File: src/rtl/key_debounce_if.sv
// Key debouncer bus: raw active-low keys in, debounced levels and event pulses out.
// The slave side is the debouncer; the master side drives the keys and consumes events.
interface key_debounce_if;
    logic [3:0] key_n;
    logic [3:0] key_state;
    logic [3:0] key_press;
    logic [3:0] key_release;
    logic [3:0] key_repeat;
    logic       key_valid;
    logic [1:0] key_code;

    modport master (
        output key_n,
        input  key_state,
        input  key_press,
        input  key_release,
        input  key_repeat,
        input  key_valid,
        input  key_code
    );

    modport slave (
        input  key_n,
        output key_state,
        output key_press,
        output key_release,
        output key_repeat,
        output key_valid,
        output key_code
    );
endinterface

File: src/rtl/key_debounce.sv
// Four-key debouncer with press/release pulses and optional auto-repeat.
// Define KEY_REPEAT_EN to build the per-key hold/repeat FSMs; otherwise key_repeat is 0.
module key_debounce #(
    parameter int unsigned DEBOUNCE_CYCLES = 500000,
    parameter int unsigned HOLD_CYCLES     = 50000000,
    parameter int unsigned REPEAT_CYCLES   = 20000000
) (
    input  logic          clk,
    input  logic          rst,
    key_debounce_if.slave kb
);

    if (DEBOUNCE_CYCLES < 2 || DEBOUNCE_CYCLES > 32'd1048575) begin : g_bad_db
        $error("DEBOUNCE_CYCLES out of range");
    end
    if (HOLD_CYCLES < 2 || HOLD_CYCLES > 32'd134217727) begin : g_bad_hold
        $error("HOLD_CYCLES out of range");
    end
    if (REPEAT_CYCLES < 2 || REPEAT_CYCLES > 32'd134217727) begin : g_bad_rep
        $error("REPEAT_CYCLES out of range");
    end

    localparam logic [19:0] LP_DB_LAST = 20'(DEBOUNCE_CYCLES - 1);

    logic [3:0]  r_sync1;
    logic [3:0]  r_sync2;
    logic [3:0]  r_state;
    logic [3:0]  r_state_d;
    logic [3:0]  r_press;
    logic [3:0]  r_release;
    logic [19:0] r_cnt [4];
    logic [3:0]  w_sample;
    logic [3:0]  w_rise;
    logic [3:0]  w_repeat;
    logic [3:0]  w_evt;
    logic [1:0]  w_code;

    assign w_sample = ~r_sync2;
    assign w_rise   = r_state & ~r_state_d;

    always_ff @(posedge clk or posedge rst) begin
        if (rst) begin
            r_sync1 <= '1;
            r_sync2 <= '1;
        end else begin
            r_sync1 <= kb.key_n;
            r_sync2 <= r_sync1;
        end
    end

    // Counter tracks consecutive disagreeing samples; any agreement restarts it.
    always_ff @(posedge clk or posedge rst) begin
        if (rst) begin
            r_state <= '0;
            for (int i = 0; i < 4; i++) begin
                r_cnt[i] <= '0;
            end
        end else begin
            for (int i = 0; i < 4; i++) begin
                if (w_sample[i] == r_state[i]) begin
                    r_cnt[i] <= '0;
                end else if (r_cnt[i] == LP_DB_LAST) begin
                    r_cnt[i]   <= '0;
                    r_state[i] <= ~r_state[i];
                end else begin
                    r_cnt[i] <= r_cnt[i] + 20'd1;
                end
            end
        end
    end

    always_ff @(posedge clk or posedge rst) begin
        if (rst) begin
            r_state_d <= '0;
            r_press   <= '0;
            r_release <= '0;
        end else begin
            r_state_d <= r_state;
            r_press   <= r_state & ~r_state_d;
            r_release <= ~r_state & r_state_d;
        end
    end

`ifdef KEY_REPEAT_EN
    localparam logic [26:0] LP_HOLD_LAST = 27'(HOLD_CYCLES - 1);
    localparam logic [26:0] LP_REP_LAST  = 27'(REPEAT_CYCLES - 1);

    typedef enum logic [1:0] {
        ST_IDLE,
        ST_HOLD,
        ST_REPEAT
    } rep_st_t;

    rep_st_t     r_st  [4];
    logic [26:0] r_tmr [4];
    logic [3:0]  r_repeat;

    // HOLD is entered on the same edge that registers key_press.
    always_ff @(posedge clk or posedge rst) begin
        if (rst) begin
            r_repeat <= '0;
            for (int i = 0; i < 4; i++) begin
                r_st[i]  <= ST_IDLE;
                r_tmr[i] <= '0;
            end
        end else begin
            for (int i = 0; i < 4; i++) begin
                r_repeat[i] <= 1'b0;
                if (!r_state[i]) begin
                    r_st[i]  <= ST_IDLE;
                    r_tmr[i] <= '0;
                end else begin
                    unique case (r_st[i])
                        ST_IDLE: begin
                            if (w_rise[i]) begin
                                r_st[i]  <= ST_HOLD;
                                r_tmr[i] <= '0;
                            end
                        end
                        ST_HOLD: begin
                            if (r_tmr[i] == LP_HOLD_LAST) begin
                                r_st[i]     <= ST_REPEAT;
                                r_tmr[i]    <= '0;
                                r_repeat[i] <= 1'b1;
                            end else begin
                                r_tmr[i] <= r_tmr[i] + 27'd1;
                            end
                        end
                        ST_REPEAT: begin
                            if (r_tmr[i] == LP_REP_LAST) begin
                                r_tmr[i]    <= '0;
                                r_repeat[i] <= 1'b1;
                            end else begin
                                r_tmr[i] <= r_tmr[i] + 27'd1;
                            end
                        end
                        default: begin
                            r_st[i]  <= ST_IDLE;
                            r_tmr[i] <= '0;
                        end
                    endcase
                end
            end
        end
    end

    assign w_repeat = r_repeat;
`else
    assign w_repeat = '0;
`endif

    assign w_evt = r_press | w_repeat;

    always_comb begin
        w_code = 2'd0;
        priority case (1'b1)
            w_evt[0]: w_code = 2'd0;
            w_evt[1]: w_code = 2'd1;
            w_evt[2]: w_code = 2'd2;
            w_evt[3]: w_code = 2'd3;
            default:  w_code = 2'd0;
        endcase
    end

    assign kb.key_state   = r_state;
    assign kb.key_press   = r_press;
    assign kb.key_release = r_release;
    assign kb.key_repeat  = w_repeat;
    assign kb.key_valid   = |w_evt;
    assign kb.key_code    = w_code;

endmodule

File: src/flat_wrapper.sv
// flat-port wrapper written by rule: the top's interface ports become plain ports
module key_debounce_flat 
#(
    parameter int unsigned DEBOUNCE_CYCLES = 500000,
    parameter int unsigned HOLD_CYCLES     = 50000000,
    parameter int unsigned REPEAT_CYCLES   = 20000000
)
  (clk, rst, kb_key_n, kb_key_state, kb_key_press, kb_key_release, kb_key_repeat, kb_key_valid, kb_key_code);
  key_debounce_if kb_i ();
  input  logic clk;
  input  logic rst;
  input wire logic [$bits(kb_i.key_n)-1:0] kb_key_n;
  output wire logic [$bits(kb_i.key_state)-1:0] kb_key_state;
  output wire logic [$bits(kb_i.key_press)-1:0] kb_key_press;
  output wire logic [$bits(kb_i.key_release)-1:0] kb_key_release;
  output wire logic [$bits(kb_i.key_repeat)-1:0] kb_key_repeat;
  output wire logic [$bits(kb_i.key_valid)-1:0] kb_key_valid;
  output wire logic [$bits(kb_i.key_code)-1:0] kb_key_code;
  assign kb_i.key_n = kb_key_n;
  assign kb_key_state = kb_i.key_state;
  assign kb_key_press = kb_i.key_press;
  assign kb_key_release = kb_i.key_release;
  assign kb_key_repeat = kb_i.key_repeat;
  assign kb_key_valid = kb_i.key_valid;
  assign kb_key_code = kb_i.key_code;
  key_debounce #(.DEBOUNCE_CYCLES(DEBOUNCE_CYCLES), .HOLD_CYCLES(HOLD_CYCLES), .REPEAT_CYCLES(REPEAT_CYCLES)) u_core (.clk(clk), .rst(rst), .kb(kb_i));
endmodule
File: config.mk
export PLATFORM = asap7
export DESIGN_NAME = key_debounce_flat
export DESIGN_NICKNAME = d
export VERILOG_FILES = /design/src/rtl/key_debounce_if.sv /design/src/rtl/key_debounce.sv /design/src/flat_wrapper.sv
export SDC_FILE = /design/constraint.sdc
export NUM_CORES = 1
export LEC_CHECK = 0
export BUFFER_PORTS_ARGS = -buffer_cell BUFx2_ASAP7_75t_R
export CORE_MARGIN = 1
export CORE_UTILIZATION = 45
export CORNER = BC
export CTS_BUF_LIST = BUFx4_ASAP7_75t_R BUFx8_ASAP7_75t_R
export DETAILED_ROUTE_END_ITERATION = 16
export PLACE_DENSITY = 0.74
export REMOVE_ABC_BUFFERS = 1
export SLEW_MARGIN = 20
export SYNTH_ARGS = -nofsm -noshare
export SYNTH_HDL_FRONTEND = slang
export SYNTH_SLANG_ARGS = --single-unit
File: constraint.sdc
# times in ps, capacitances in fF
create_clock -name clk -period 415 [get_ports clk]
set_input_delay 62.25 -clock clk [delete_from_list [all_inputs] [get_ports clk]]
set_output_delay 62.25 -clock clk [all_outputs]
set_load 2 [all_outputs]
==> results of run 1 <==
[worst reg2reg max path: stages, from the launching register on]
cell	delay (ps)
DFFASRHQNx1	57
OR5x1	53
OR5x1	78
OAI21x1	25
AND3x2	22
[kinds of logic after synthesis]
kind of cell | after synthesis | share of synthesized area, %
buffers and inverters | 63 | 5.10
and+or+nand+nor | 220 | 27.9
xor gates and xnor gates | 15 | 3.21
other | 2 | 0.117
DFF | 104 | 52.7
AOI/OAI and AO/OA | 62 | 11.0
[cell usage in the layout, fill, tap and decap left out, types with 4 or more instances in the layout]
master / Yosys / layout
NAND2x1: 35 / 35
TIEHIx1: 1 / 104
AND2x2: 20 / 20
XNOR2x2: 7 / 7
TIELOx1: 1 / 4
OAI21x1: 25 / 25
OA21x2: 7 / 7
XOR2x2: 8 / 8
OR5x1: 11 / 11
OR3x1: 29 / 29
NOR2x1: 19 / 19
OR4x2: 4 / 4
BUFx4: 0 / 9
INVx1: 39 / 38
OA211x2: 12 / 12
NOR3x1: 6 / 6
DFFASRHQNx1: 104 / 104
AND4x1: 8 / 8
OR2x2: 15 / 15
AO21x1: 4 / 4
AO31x2: 7 / 7
AND3x1: 44 / 44
OR4x1: 22 / 22
BUFx2: 19 / 20
[final timing paths]
kind,to,depth (start not counted),slack [ps],from
max,u_core.r_cnt[38],4,168,u_core.r_cnt[20]
min in group asynchronous,u_core.kb.key_release[2],2,27,rst
max reg2reg,u_core.r_cnt[38],4,168,u_core.r_cnt[20]
min,u_core.r_sync1[3],1,8,kb_key_n[3]
max in group asynchronous,u_core.r_sync2[1],3,280,rst
min reg2reg,u_core.r_sync2[2],1,29,u_core.r_sync1[2]
[flip-flops by register name (all words and copies together) (netlist names)]
name,flops
u_core.kb.key_press,4
u_core.kb.key_release,4
u_core.kb.key_state,4
u_core.r_cnt,80
u_core.r_state_d,4
u_core.r_sync1,4
u_core.r_sync2,4
[routing by layer]
metal	share of wire [%]	track usage, %	wire length (um)	vias to the layer above
M4	6.0	2.06	68	21
M2	39	14.3	445	2686
M6	0	0	0	0
M7	0	0	0	-
M3	53	13.2	596	188
M1	-	-	-	1734
M5	1.9	1.78	21	0
[layout make-up]
class	instances	area [sq um]	share of cell area (%)
Inverter	39	1.72	2.06
Clock buffer	9	0.919	1.10
Clock inverter	7	0.846	1.01
Multi-Input combinational cell	297	31.5	37.7
Tie cell	108	4.72	5.65
Sequential cell	104	39.4	47.2
Timing Repair Buffer	22	1.69	2.02
Tap cell	94	2.74	3.28
[power by group through the flow]
stage               sequential [uW]  clock [uW]  combinational [uW]
finish                          226         202                36.0
global route                    227         214                38.5
CTS                             226         204                35.8
detailed placement              234           0                35.7
global placement                234           0                35.3
floorplan                       233           0                30.7
[per-stage QoR]
step                      power [uW]  utilization [%]  instances  instance area, sq um
after detailed placement         270             50.2        664                  81.8
after CTS                        467             51.2        680                  83.6
after floorplan                  264                -        548                  77.4
final                            464             51.2        680                  83.6
after global routing             480             51.2        680                  83.6
after global placement           269             50.2        664                  81.8
==> flow_summary.rst, run 1 <==
.. list-table::
   :header-rows: 1

   * - Metric
     - Value
   * - Largest net degree at the start of global routing
     - 49
   * - Part of the power in combinational logic
     - 7.8%
   * - Post-synth cell types
     - 34
   * - Most used flip-flop cell after synthesis
     - DFFASRHQNx1
   * - Max-slew violations
     - 0
   * - Async set or reset register ratio after synthesis
     - 100%
   * - Setup WS pre-CTS
     - 176 ps
   * - Setup bufs post-CTS
     - 0
   * - Setup TNS Final
     - 0 ps
   * - Type of destination of the critical path
     - flip-flop
   * - Buf+Inv Stages, Crit Path
     - 0
   * - NetSw
     - 168 uW
   * - CP Data Required Time
     - 453 ps
   * - Fraction of layout cells with a size suffix above 1
     - 21.3%
   * - Element type at the critical path start
     - flip-flop
   * - Path type of the worst min-delay path
     - in2reg
   * - Clock Tree Buf Depth
     - 2
   * - Largest fanout on the critical path
     - 15
   * - Count leader, synth
     - DFFASRHQNx1
   * - Fin. Hold Viols
     - 0
   * - Die outline area
     - 222 sq um
   * - Min Clock Period, post-route
     - 247 ps
   * - Worst hold slack after final layout
     - 7.61 ps
   * - Num CTS Buffers
     - 9
   * - I/O pin count
     - 25
   * - Routed WL
     - 1130 um
   * - Average detailed-routed wire length per instance
     - 1.66 um
   * - Total of flip-flops plus latches after synthesis
     - 104
   * - Power per unit of standard cell area
     - 5550 mW/mm^2
   * - Worst Skew
     - 4.32 ps
   * - Placer Congestion
     - 0.531
   * - Worst slew pin tran
     - 116 ps
   * - Antenna Nets Post-Route
     - 0
   * - CP max-delay cell
     - OR5x1
   * - Clock Sinks
     - 104
   * - Wire length of the first global-routing pass
     - 1920 um
   * - Total global-route track usage
     - 6.40%
   * - Fraction of power spent switching nets
     - 36.3%
   * - Initial core utilization
     - 45.9%
   * - Net count reported at finish
     - 587
   * - Sequential cell area fraction in the yosys report
     - 52.7%
   * - Leak
     - 0.0342 uW
   * - H-Tree Level Count
     - 3
   * - Top cells by area, synth
     - DFFASRHQNx1 (53%), AND3x1 (5.1%), NAND2x1 (4.1%), OAI21x1 (3.9%), OR3x1 (3.4%)
   * - Cell mode on critical path
     - OR5x1
   * - CTS tree
     - done
   * - Internal Dissipation
     - 296 uW
   * - Setup-failing EPs final
     - 0
   * - Insertion delay of the later-clocked pin in the worst-skew pair
     - 51 ps
   * - Floorplan die height
     - 14.9 um
   * - Post-route setup slack
     - 168 ps
   * - Proportion of netlist area held by the largest area contributor
     - 52.7%
   * - Buffers added on ports
     - 20
   * - IR drop worst, VDD
     - 1.68 mV
   * - Drt pass-1 iters
     - 2
   * - Count of synthesis-stage warnings from yosys
     - 1
   * - Area growth syn-to-layout
     - 11.7%
   * - Share of the clock period used by the worst path
     - 59.5%
   * - Number of hold buffers added after cts
     - 0
   * - Series of cell instances along the critical path
     - OR5x1 -> OR5x1 -> OAI21x1 -> AND3x2
   * - CP arrival
     - 285 ps
   * - Maximum operating frequency
     - 4050 MHz
   * - Avg Synthesized Cell Area
     - 0.161 sq um
   * - Drt drc
     - 0
   * - Total of cells resized after clock tree synthesis
     - 0
   * - Via count
     - 4629
   * - Yosys top cell by area
     - DFFASRHQNx1
   * - Delay contributed by the slowest stage of the critical path
     - 78 ps
   * - Crit Path Category
     - reg2reg
   * - Area of the core region
     - 163 sq um
   * - Critical path's top delay family
     - simple AND/OR/NAND/NOR gates
   * - Most used standard cells in the synthesized netlist
     - DFFASRHQNx1 (104), AND3x1 (44), INVx1 (39)
   * - Reg power frac
     - 48.8%
   * - Root Driver
     - BUFx4
   * - Filler instances
     - 810
   * - Maxcap violations
     - 0
   * - Clock power frac
     - 43.4%
   * - Result of the run
     - complete, no violations
   * - First DRT Iteration DRCs
     - 101
   * - Diodes inserted
     - 0
   * - Number of rows in the core area
     - 47
   * - Synthesized area
     - 74.8 sq um
   * - Via/cell ratio
     - 6.81
   * - Cell count after synthesis
     - 466
   * - Max-slew headroom at the worst pin
     - 63.7%
   * - GRT Residual Overflow
     - 0
   * - Number of global-route vias before repair
     - 4258
   * - Detailed Place HPWL
     - 805 um
   * - Clock transition time at the flip-flop clock pins of the worst setup and hold paths
     - 23 ps
   * - Die Span X
     - 14.9 um
   * - Unrepaired setup endpoints after global routing
     - false
(Power assumes the default switching activity.)
==> run 2: changes to the inputs <==
--- a/config.mk
+++ b/config.mk
@@ -11,7 +11,7 @@
 export CORNER = BC
 export CTS_BUF_LIST = BUFx4_ASAP7_75t_R BUFx8_ASAP7_75t_R
 export DETAILED_ROUTE_END_ITERATION = 16
-export PLACE_DENSITY = 0.74
+export PLACE_DENSITY = 0.76
 export REMOVE_ABC_BUFFERS = 1
 export SLEW_MARGIN = 20
 export SYNTH_ARGS = -nofsm -noshare
==> constraint.sdc (replaced) <==
# times in ps, capacitances in fF
create_clock -name clk -period 220 [get_ports clk]
set_input_delay 33 -clock clk [delete_from_list [all_inputs] [get_ports clk]]
set_output_delay 33 -clock clk [all_outputs]
set_load 2 [all_outputs]
==> flow_summary.rst, run 2 (synthesis gave the netlist of run 1 again) <==
.. list-table::
   :header-rows: 1

   * - Metric
     - Value
   * - Result of the run
     - complete, no violations
   * - Cell mode on critical path
     - OR5x1
   * - Largest register by flop count
     - u_core.r_cnt
   * - M4 wire len
     - 88 um (+29%)
   * - Fin. Hold Viols
     - 0 (unchanged)
   * - CP Data Required Time
     - 257 ps (-196 ps)
   * - Unrepaired setup endpoints after global routing
     - false
   * - Series of cell instances along the critical path
     - OR5x1 -> OR5x1 -> BUFx3 -> OAI21x1 -> OA211x2
   * - I/O pin count
     - 25 (unchanged)
   * - Total global-route track usage
     - 6.82% (+0.43 points)
   * - Largest fanout on the critical path
     - 15 (unchanged)
   * - Via/cell ratio
     - 6.63 (-2.6%)
   * - Min Clock Period, post-route
     - 206 ps (-40.7 ps)
   * - Worst slew pin tran
     - 134 ps (+18.0 ps)
   * - Largest register FFs
     - 80 (unchanged)
   * - H-Tree Level Count
     - 3 (unchanged)
   * - Area growth syn-to-layout
     - 16.2%
   * - Clock Sinks
     - 104 (unchanged)
   * - Max-slew headroom at the worst pin
     - 58.0% (-5.6 points)
   * - Final Util
     - 53.3% (+2.1 points)
   * - Die Span X
     - 14.9 um (unchanged)
   * - Placer Congestion
     - 0.513 (-3.4%)
   * - Initial core utilization
     - 45.9% (unchanged)
   * - Setup bufs post-CTS
     - 0 (unchanged)
   * - Element type at the critical path start
     - flip-flop
   * - Clock Tree Buf Depth
     - 2 (unchanged)
   * - GRT Residual Overflow
     - 0 (unchanged)
   * - Buf+Inv Stages, Crit Path
     - 1 (+1)
   * - Power per unit of standard cell area
     - 10500 mW/mm^2 (+88%)
   * - Num CTS Buffers
     - 9 (unchanged)
   * - Diodes inserted
     - 0 (unchanged)
   * - Setup TNS Final
     - 0 ps (unchanged)
   * - Buffers added on ports
     - 20 (unchanged)
   * - Maxcap violations
     - 0 (unchanged)
   * - Net count reported at finish
     - 621 (+5.8%)
   * - Average detailed-routed wire length per instance
     - 1.69 um (+1.4%)
   * - Die outline area
     - 222 sq um (unchanged)
   * - Antenna Nets Post-Route
     - 0 (unchanged)
   * - Most frequent cells in the layout
     - DFFASRHQNx1 (104), TIEHIx1 (104), AND3x1 (44), INVx1 (38), NAND2x1 (35)
   * - Setup-failing EPs final
     - 0 (unchanged)
   * - First DRT Iteration DRCs
     - 146 (+45%)
   * - Critical path's top delay family
     - simple AND/OR/NAND/NOR gates
   * - Crit Path Category
     - reg2reg
   * - Worst Skew
     - 4.12 ps (-0.202 ps)
   * - Root Driver
     - BUFx4
   * - Maximum operating frequency
     - 4850 MHz (+20%)
   * - Number of rows in the core area
     - 47 (unchanged)
   * - Fraction of layout cells with a size suffix above 1
     - 25.6% (+4.3 points)
   * - Delay contributed by the slowest stage of the critical path
     - 54 ps (-23 ps)
   * - Share of the clock period used by the worst path
     - 93.7% (+34 points)
   * - CTS tree
     - done
   * - Number of global-route vias before repair
     - 4469 (+5.0%)
   * - Insertion delay of the later-clocked pin in the worst-skew pair
     - 51 ps (about the same)
   * - Routed WL
     - 1200 um (+6.5%)
   * - Wire length of the first global-routing pass
     - 2040 um (+6.4%)
   * - Via count
     - 4733 (+2.2%)
   * - Drt pass-1 iters
     - 2 (unchanged)
   * - Type of destination of the critical path
     - flip-flop
   * - Max-slew violations
     - 0 (unchanged)
   * - Detailed Place HPWL
     - 888 um (+10%)
   * - Wire length on M2
     - 456 um (+2.5%)
   * - M3 WL
     - 635 um (+6.5%)
   * - Largest net degree at the start of global routing
     - 37 (-24%)
   * - Leak
     - 0.0377 uW (+10%)
   * - Path type of the worst min-delay path
     - in2async
   * - CP max-delay cell
     - DFFASRHQNx1
   * - IR drop worst, VDD
     - 3.54 mV (+110%)
   * - Drt drc
     - 0 (unchanged)
   * - Floorplan die height
     - 14.9 um (unchanged)
   * - CP arrival
     - 243 ps (-42 ps)
   * - Clock transition time at the flip-flop clock pins of the worst setup and hold paths
     - 24 ps (about the same)
   * - Area of the core region
     - 163 sq um (unchanged)
-- run 2: through the flow --
step                      instance area [sq um]  worst slack (ps)  power (uW)  instances  hold WS, ps
after global routing                       87.0              9.74         943        714         6.97
after CTS                                  86.8              14.4         913        711       0.0845
final                                      87.0              13.8         909        714         8.49
after global placement                     83.8              22.1         513        686         31.1
after detailed placement                   83.8              19.2         514        686         31.2
after floorplan                            77.4             -92.7         498        548         23.0
-- run 2: path summary, 6_finish.rpt --
| check | startpoint | to | slack (ps) | cells past startpoint |
|---|---|---|---|---|
| max reg2reg | u_core.r_cnt[21] | u_core.r_cnt[36] | 14 | 5 |
| min | rst | u_core.r_cnt[11] | 8 | 2 |
| max | u_core.r_cnt[21] | u_core.r_cnt[36] | 14 | 5 |
| max in group asynchronous | rst | u_core.r_cnt[31] | 140 | 3 |
| min reg2reg | u_core.r_sync1[0] | u_core.r_sync2[0] | 30 | 1 |
| min in group clk | kb_key_n[0] | u_core.r_sync1[0] | 14 | 4 |
-- run 2: area by class of cell --
class	instances	area (sq um)
fillers	782	76.1
flip-flops and latches	104	39.4
multi-input cells	297	31.5
tie cells	108	4.72
repair buffers	56	4.55
well taps	94	2.74
inverters	39	1.72
clock inverters	6	1.28
clock buffers	10	1.02
-- run 2: power by group --
| part | leakage [uW] | internal [uW] | switching, uW |
|---|---|---|---|
| clock | 0.00134 | 137 | 266 |
| sequential | 0.0106 | 416 | 9.63 |
| combinational | 0.0258 | 28.6 | 51.6 |
| total | 0.0377 | 581 | 328 |
-- run 2: per-layer routing --
metal | GRT usage, % | vias to the layer above | share of wire, %
M7 | 0 | - | 0
M6 | 0 | 0 | 0
M5 | 1.96 | 0 | 2.0
M4 | 1.78 | 20 | 7.3
M3 | 14.4 | 210 | 53
M2 | 15.1 | 2701 | 38
M1 | - | 1802 | -
-- run 2: repair_timing --
item                      CTS  global route
resized for setup           0             0
hold buffers                9             3
hold endpoints to repair    4             3
-- run 2: worst reg2reg max path, delay by kind of cell, from the launching register on --
kind                   cells  stage delay (ps)
AND/OR/NAND/NOR            2               77
buffers and inverters      1               26
AO/OA/AOI/OAI              2               36
flip-flops                 1               54
==> run 3: changes to the inputs <==
--- a/config.mk
+++ b/config.mk
@@ -7,11 +7,11 @@
 export LEC_CHECK = 0
 export BUFFER_PORTS_ARGS = -buffer_cell BUFx2_ASAP7_75t_R
 export CORE_MARGIN = 1
-export CORE_UTILIZATION = 45
+export CORE_UTILIZATION = 57
 export CORNER = BC
 export CTS_BUF_LIST = BUFx4_ASAP7_75t_R BUFx8_ASAP7_75t_R
 export DETAILED_ROUTE_END_ITERATION = 16
-export PLACE_DENSITY = 0.76
+export PLACE_DENSITY = 0.9
 export REMOVE_ABC_BUFFERS = 1
 export SLEW_MARGIN = 20
 export SYNTH_ARGS = -nofsm -noshare
==> flow_summary.rst, run 3 (synthesis gave the netlist of run 1 again) <==
.. list-table::
   :header-rows: 1

   * - Metric
     - Value
   * - Buf+Inv Stages, Crit Path
     - 0 (-1)
   * - Setup-failing EPs final
     - 0 (unchanged)
   * - Via/cell ratio
     - 6.80 (+2.7%)
   * - IR drop worst, VDD
     - 4.60 mV (+30%)
   * - Number of global-route vias before repair
     - 4502 (+0.74%)
   * - Leak
     - 0.0372 uW (-1.3%)
   * - Wire length on M2
     - 390 um (-14%)
   * - Diodes inserted
     - 0 (unchanged)
   * - Total global-route track usage
     - 8.42% (+1.6 points)
   * - Area used by sequential logic in the layout
     - 39.4 sq um (unchanged)
   * - Maximum operating frequency
     - 4800 MHz (-1.0%)
   * - Num CTS Buffers
     - 9 (unchanged)
   * - Clock Tree Buf Depth
     - 2 (unchanged)
   * - Maxcap violations
     - 0 (unchanged)
   * - Min Clock Period, post-route
     - 208 ps (+2.13 ps)
   * - Cell mode on critical path
     - OR5x1
   * - Highest metal layer used by the detailed router
     - M5
   * - Wire length of the first global-routing pass
     - 2000 um (-1.8%)
   * - Drt pass-1 iters
     - 4 (+2)
   * - CP Data Required Time
     - 266 ps (+10 ps)
   * - CTS tree
     - done
   * - Net count reported at finish
     - 613 (-1.3%)
   * - Number of rows in the core area
     - 42 (-11%)
   * - Element type at the critical path start
     - flip-flop
   * - Multi-input gate area in the final layout
     - 31.5 sq um (unchanged)
   * - Floorplan die height
     - 13.5 um (-9.7%)
   * - Average detailed-routed wire length per instance
     - 1.67 um (-0.91%)
   * - Worst Skew
     - 4.07 ps (-0.0508 ps)
   * - Unrepaired setup endpoints after global routing
     - false
   * - Insertion delay of the later-clocked pin in the worst-skew pair
     - 51 ps (about the same)
   * - CP arrival
     - 255 ps (+12 ps)
   * - Path type of the worst min-delay path
     - in2reg
   * - Result of the run
     - complete, no violations
   * - Clock Sinks
     - 104 (unchanged)
   * - H-Tree Level Count
     - 3 (unchanged)
   * - Critical path's top delay family
     - simple AND/OR/NAND/NOR gates
   * - Power per unit of standard cell area
     - 10200 mW/mm^2 (-2.0%)
   * - Series of cell instances along the critical path
     - OR5x1 -> OR5x1 -> OA21x2 -> OA211x2
   * - Fraction of layout cells with a size suffix above 1
     - 24.7% (-0.97 points)
   * - Drt drc
     - 0 (unchanged)
   * - Largest register by flop count
     - u_core.r_cnt
   * - Via count
     - 4736 (+0.063%)
   * - Final Util
     - 66.1% (+13 points)
   * - Largest register FFs
     - 80 (unchanged)
   * - Most frequent cells in the layout
     - DFFASRHQNx1 (104), TIEHIx1 (104), AND3x1 (44), INVx1 (38), NAND2x1 (35)
   * - Setup WS pre-CTS
     - 16.9 ps (-2.33 ps)
   * - Delay contributed by the slowest stage of the critical path
     - 59 ps (+4 ps)
   * - Clock transition time at the flip-flop clock pins of the worst setup and hold paths
     - 23 ps (-2 ps)
   * - Largest fanout on the critical path
     - 8 (-7)
   * - CP max-delay cell
     - DFFASRHQNx1
   * - Die Span X
     - 13.5 um (-9.7%)
   * - Type of destination of the critical path
     - flip-flop
   * - Placer Congestion
     - 0.540 (+5.2%)
   * - M4 wire len
     - 103 um (+17%)
   * - GRT Residual Overflow
     - 0 (unchanged)
   * - M3 WL
     - 650 um (+2.4%)
   * - Root Driver
     - BUFx4
   * - Die outline area
     - 181 sq um (-18%)
   * - First DRT Iteration DRCs
     - 78 (-47%)
   * - Max-slew headroom at the worst pin
     - 79.3% (+21 points)
   * - Routed WL
     - 1160 um (-3.4%)
   * - Fin. Hold Viols
     - 0 (unchanged)
   * - Largest net degree at the start of global routing
     - 34 (-8.1%)
   * - Crit Path Category
     - reg2reg
   * - Total of cells resized after clock tree synthesis
     - 0 (unchanged)
   * - Post-route setup slack
     - 11.6 ps (-2.13 ps)
   * - Initial core utilization
     - 57.9% (+12 points)
   * - Filler instances
     - 599 (-23%)
   * - Total power after layout
     - 874 uW (-3.8%)
   * - Buffers added on ports
     - 20 (unchanged)
   * - Antenna Nets Post-Route
     - 0 (unchanged)
   * - Area growth syn-to-layout
     - 14.1%
   * - Detailed Place HPWL
     - 873 um (-1.7%)
   * - Worst slew pin tran
     - 66.2 ps (-68.1 ps)
   * - Max-slew violations
     - 0 (unchanged)
   * - Share of the clock period used by the worst path
     - 94.7% (+0.97 points)
   * - I/O pin count
     - 25 (unchanged)
   * - Area of the core region
     - 129 sq um (-21%)
-- run 3: final cells by class --
class / count / share of cell area [%]
clock buffers: 10 / 1.20
clock inverters: 6 / 0.615
inverters: 39 / 2.02
multi-input cells: 297 / 36.9
flip-flops and latches: 104 / 46.2
well taps: 84 / 2.87
tie cells: 108 / 5.53
repair buffers: 48 / 4.70
-- run 3: final timing paths --
path                                        start                end  slack, ps  cells after the start
worst max-delay path              u_core.r_cnt[0]   u_core.r_cnt[17]         12                      4
worst min-delay path                  kb_key_n[0]  u_core.r_sync1[0]          3                      3
worst max register to register    u_core.r_cnt[0]   u_core.r_cnt[17]         12                      4
worst min register to register  u_core.r_sync1[0]  u_core.r_sync2[0]         30                      1
max in group asynchronous                     rst  u_core.r_sync2[2]        138                      4
min in group asynchronous                     rst    u_core.r_cnt[0]          5                      3
-- run 3: repair_timing --
item | CTS | global route
hold buffers | 9 | 0
hold endpoints to repair | 19 | 0
setup buffers | 0 | 0
-- run 3: power by group --
part / internal, uW / switching, uW / leakage [uW]
Clock: 127 / 245 / 0.00115
Sequential: 416 / 9.78 / 0.0106
Combinational: 26.4 / 51.0 / 0.0255
Total: 569 / 305 / 0.0372
-- run 3: metal layers --
| metal | GRT usage, % | vias up |
|---|---|---|
| M5 | 1.53 | 0 |
| M3 | 18.7 | 277 |
| M7 | 0 | - |
| M4 | 3.17 | 24 |
| M2 | 17.5 | 2649 |
| M6 | 0 | 0 |
| M1 | - | 1786 |
-- run 3: worst min-delay path, stage by stage --
cell   delay (ps)
BUFx2          10
BUFx2          12
BUFx2          12
-- run 3: metrics by stage --
step / TNS (ps) / instances / hold WS, ps / instance area [sq um]
finish: 0 / 696 / 3.29 / 85.4
global route: 0 / 696 / 0.525 / 85.4
CTS: 0 / 696 / 2.13 / 85.4
detailed placement: 0 / 671 / 31.1 / 83.2
global placement: 0 / 671 / 30.9 / 83.2
floorplan: -1863 / 548 / 23.0 / 77.4
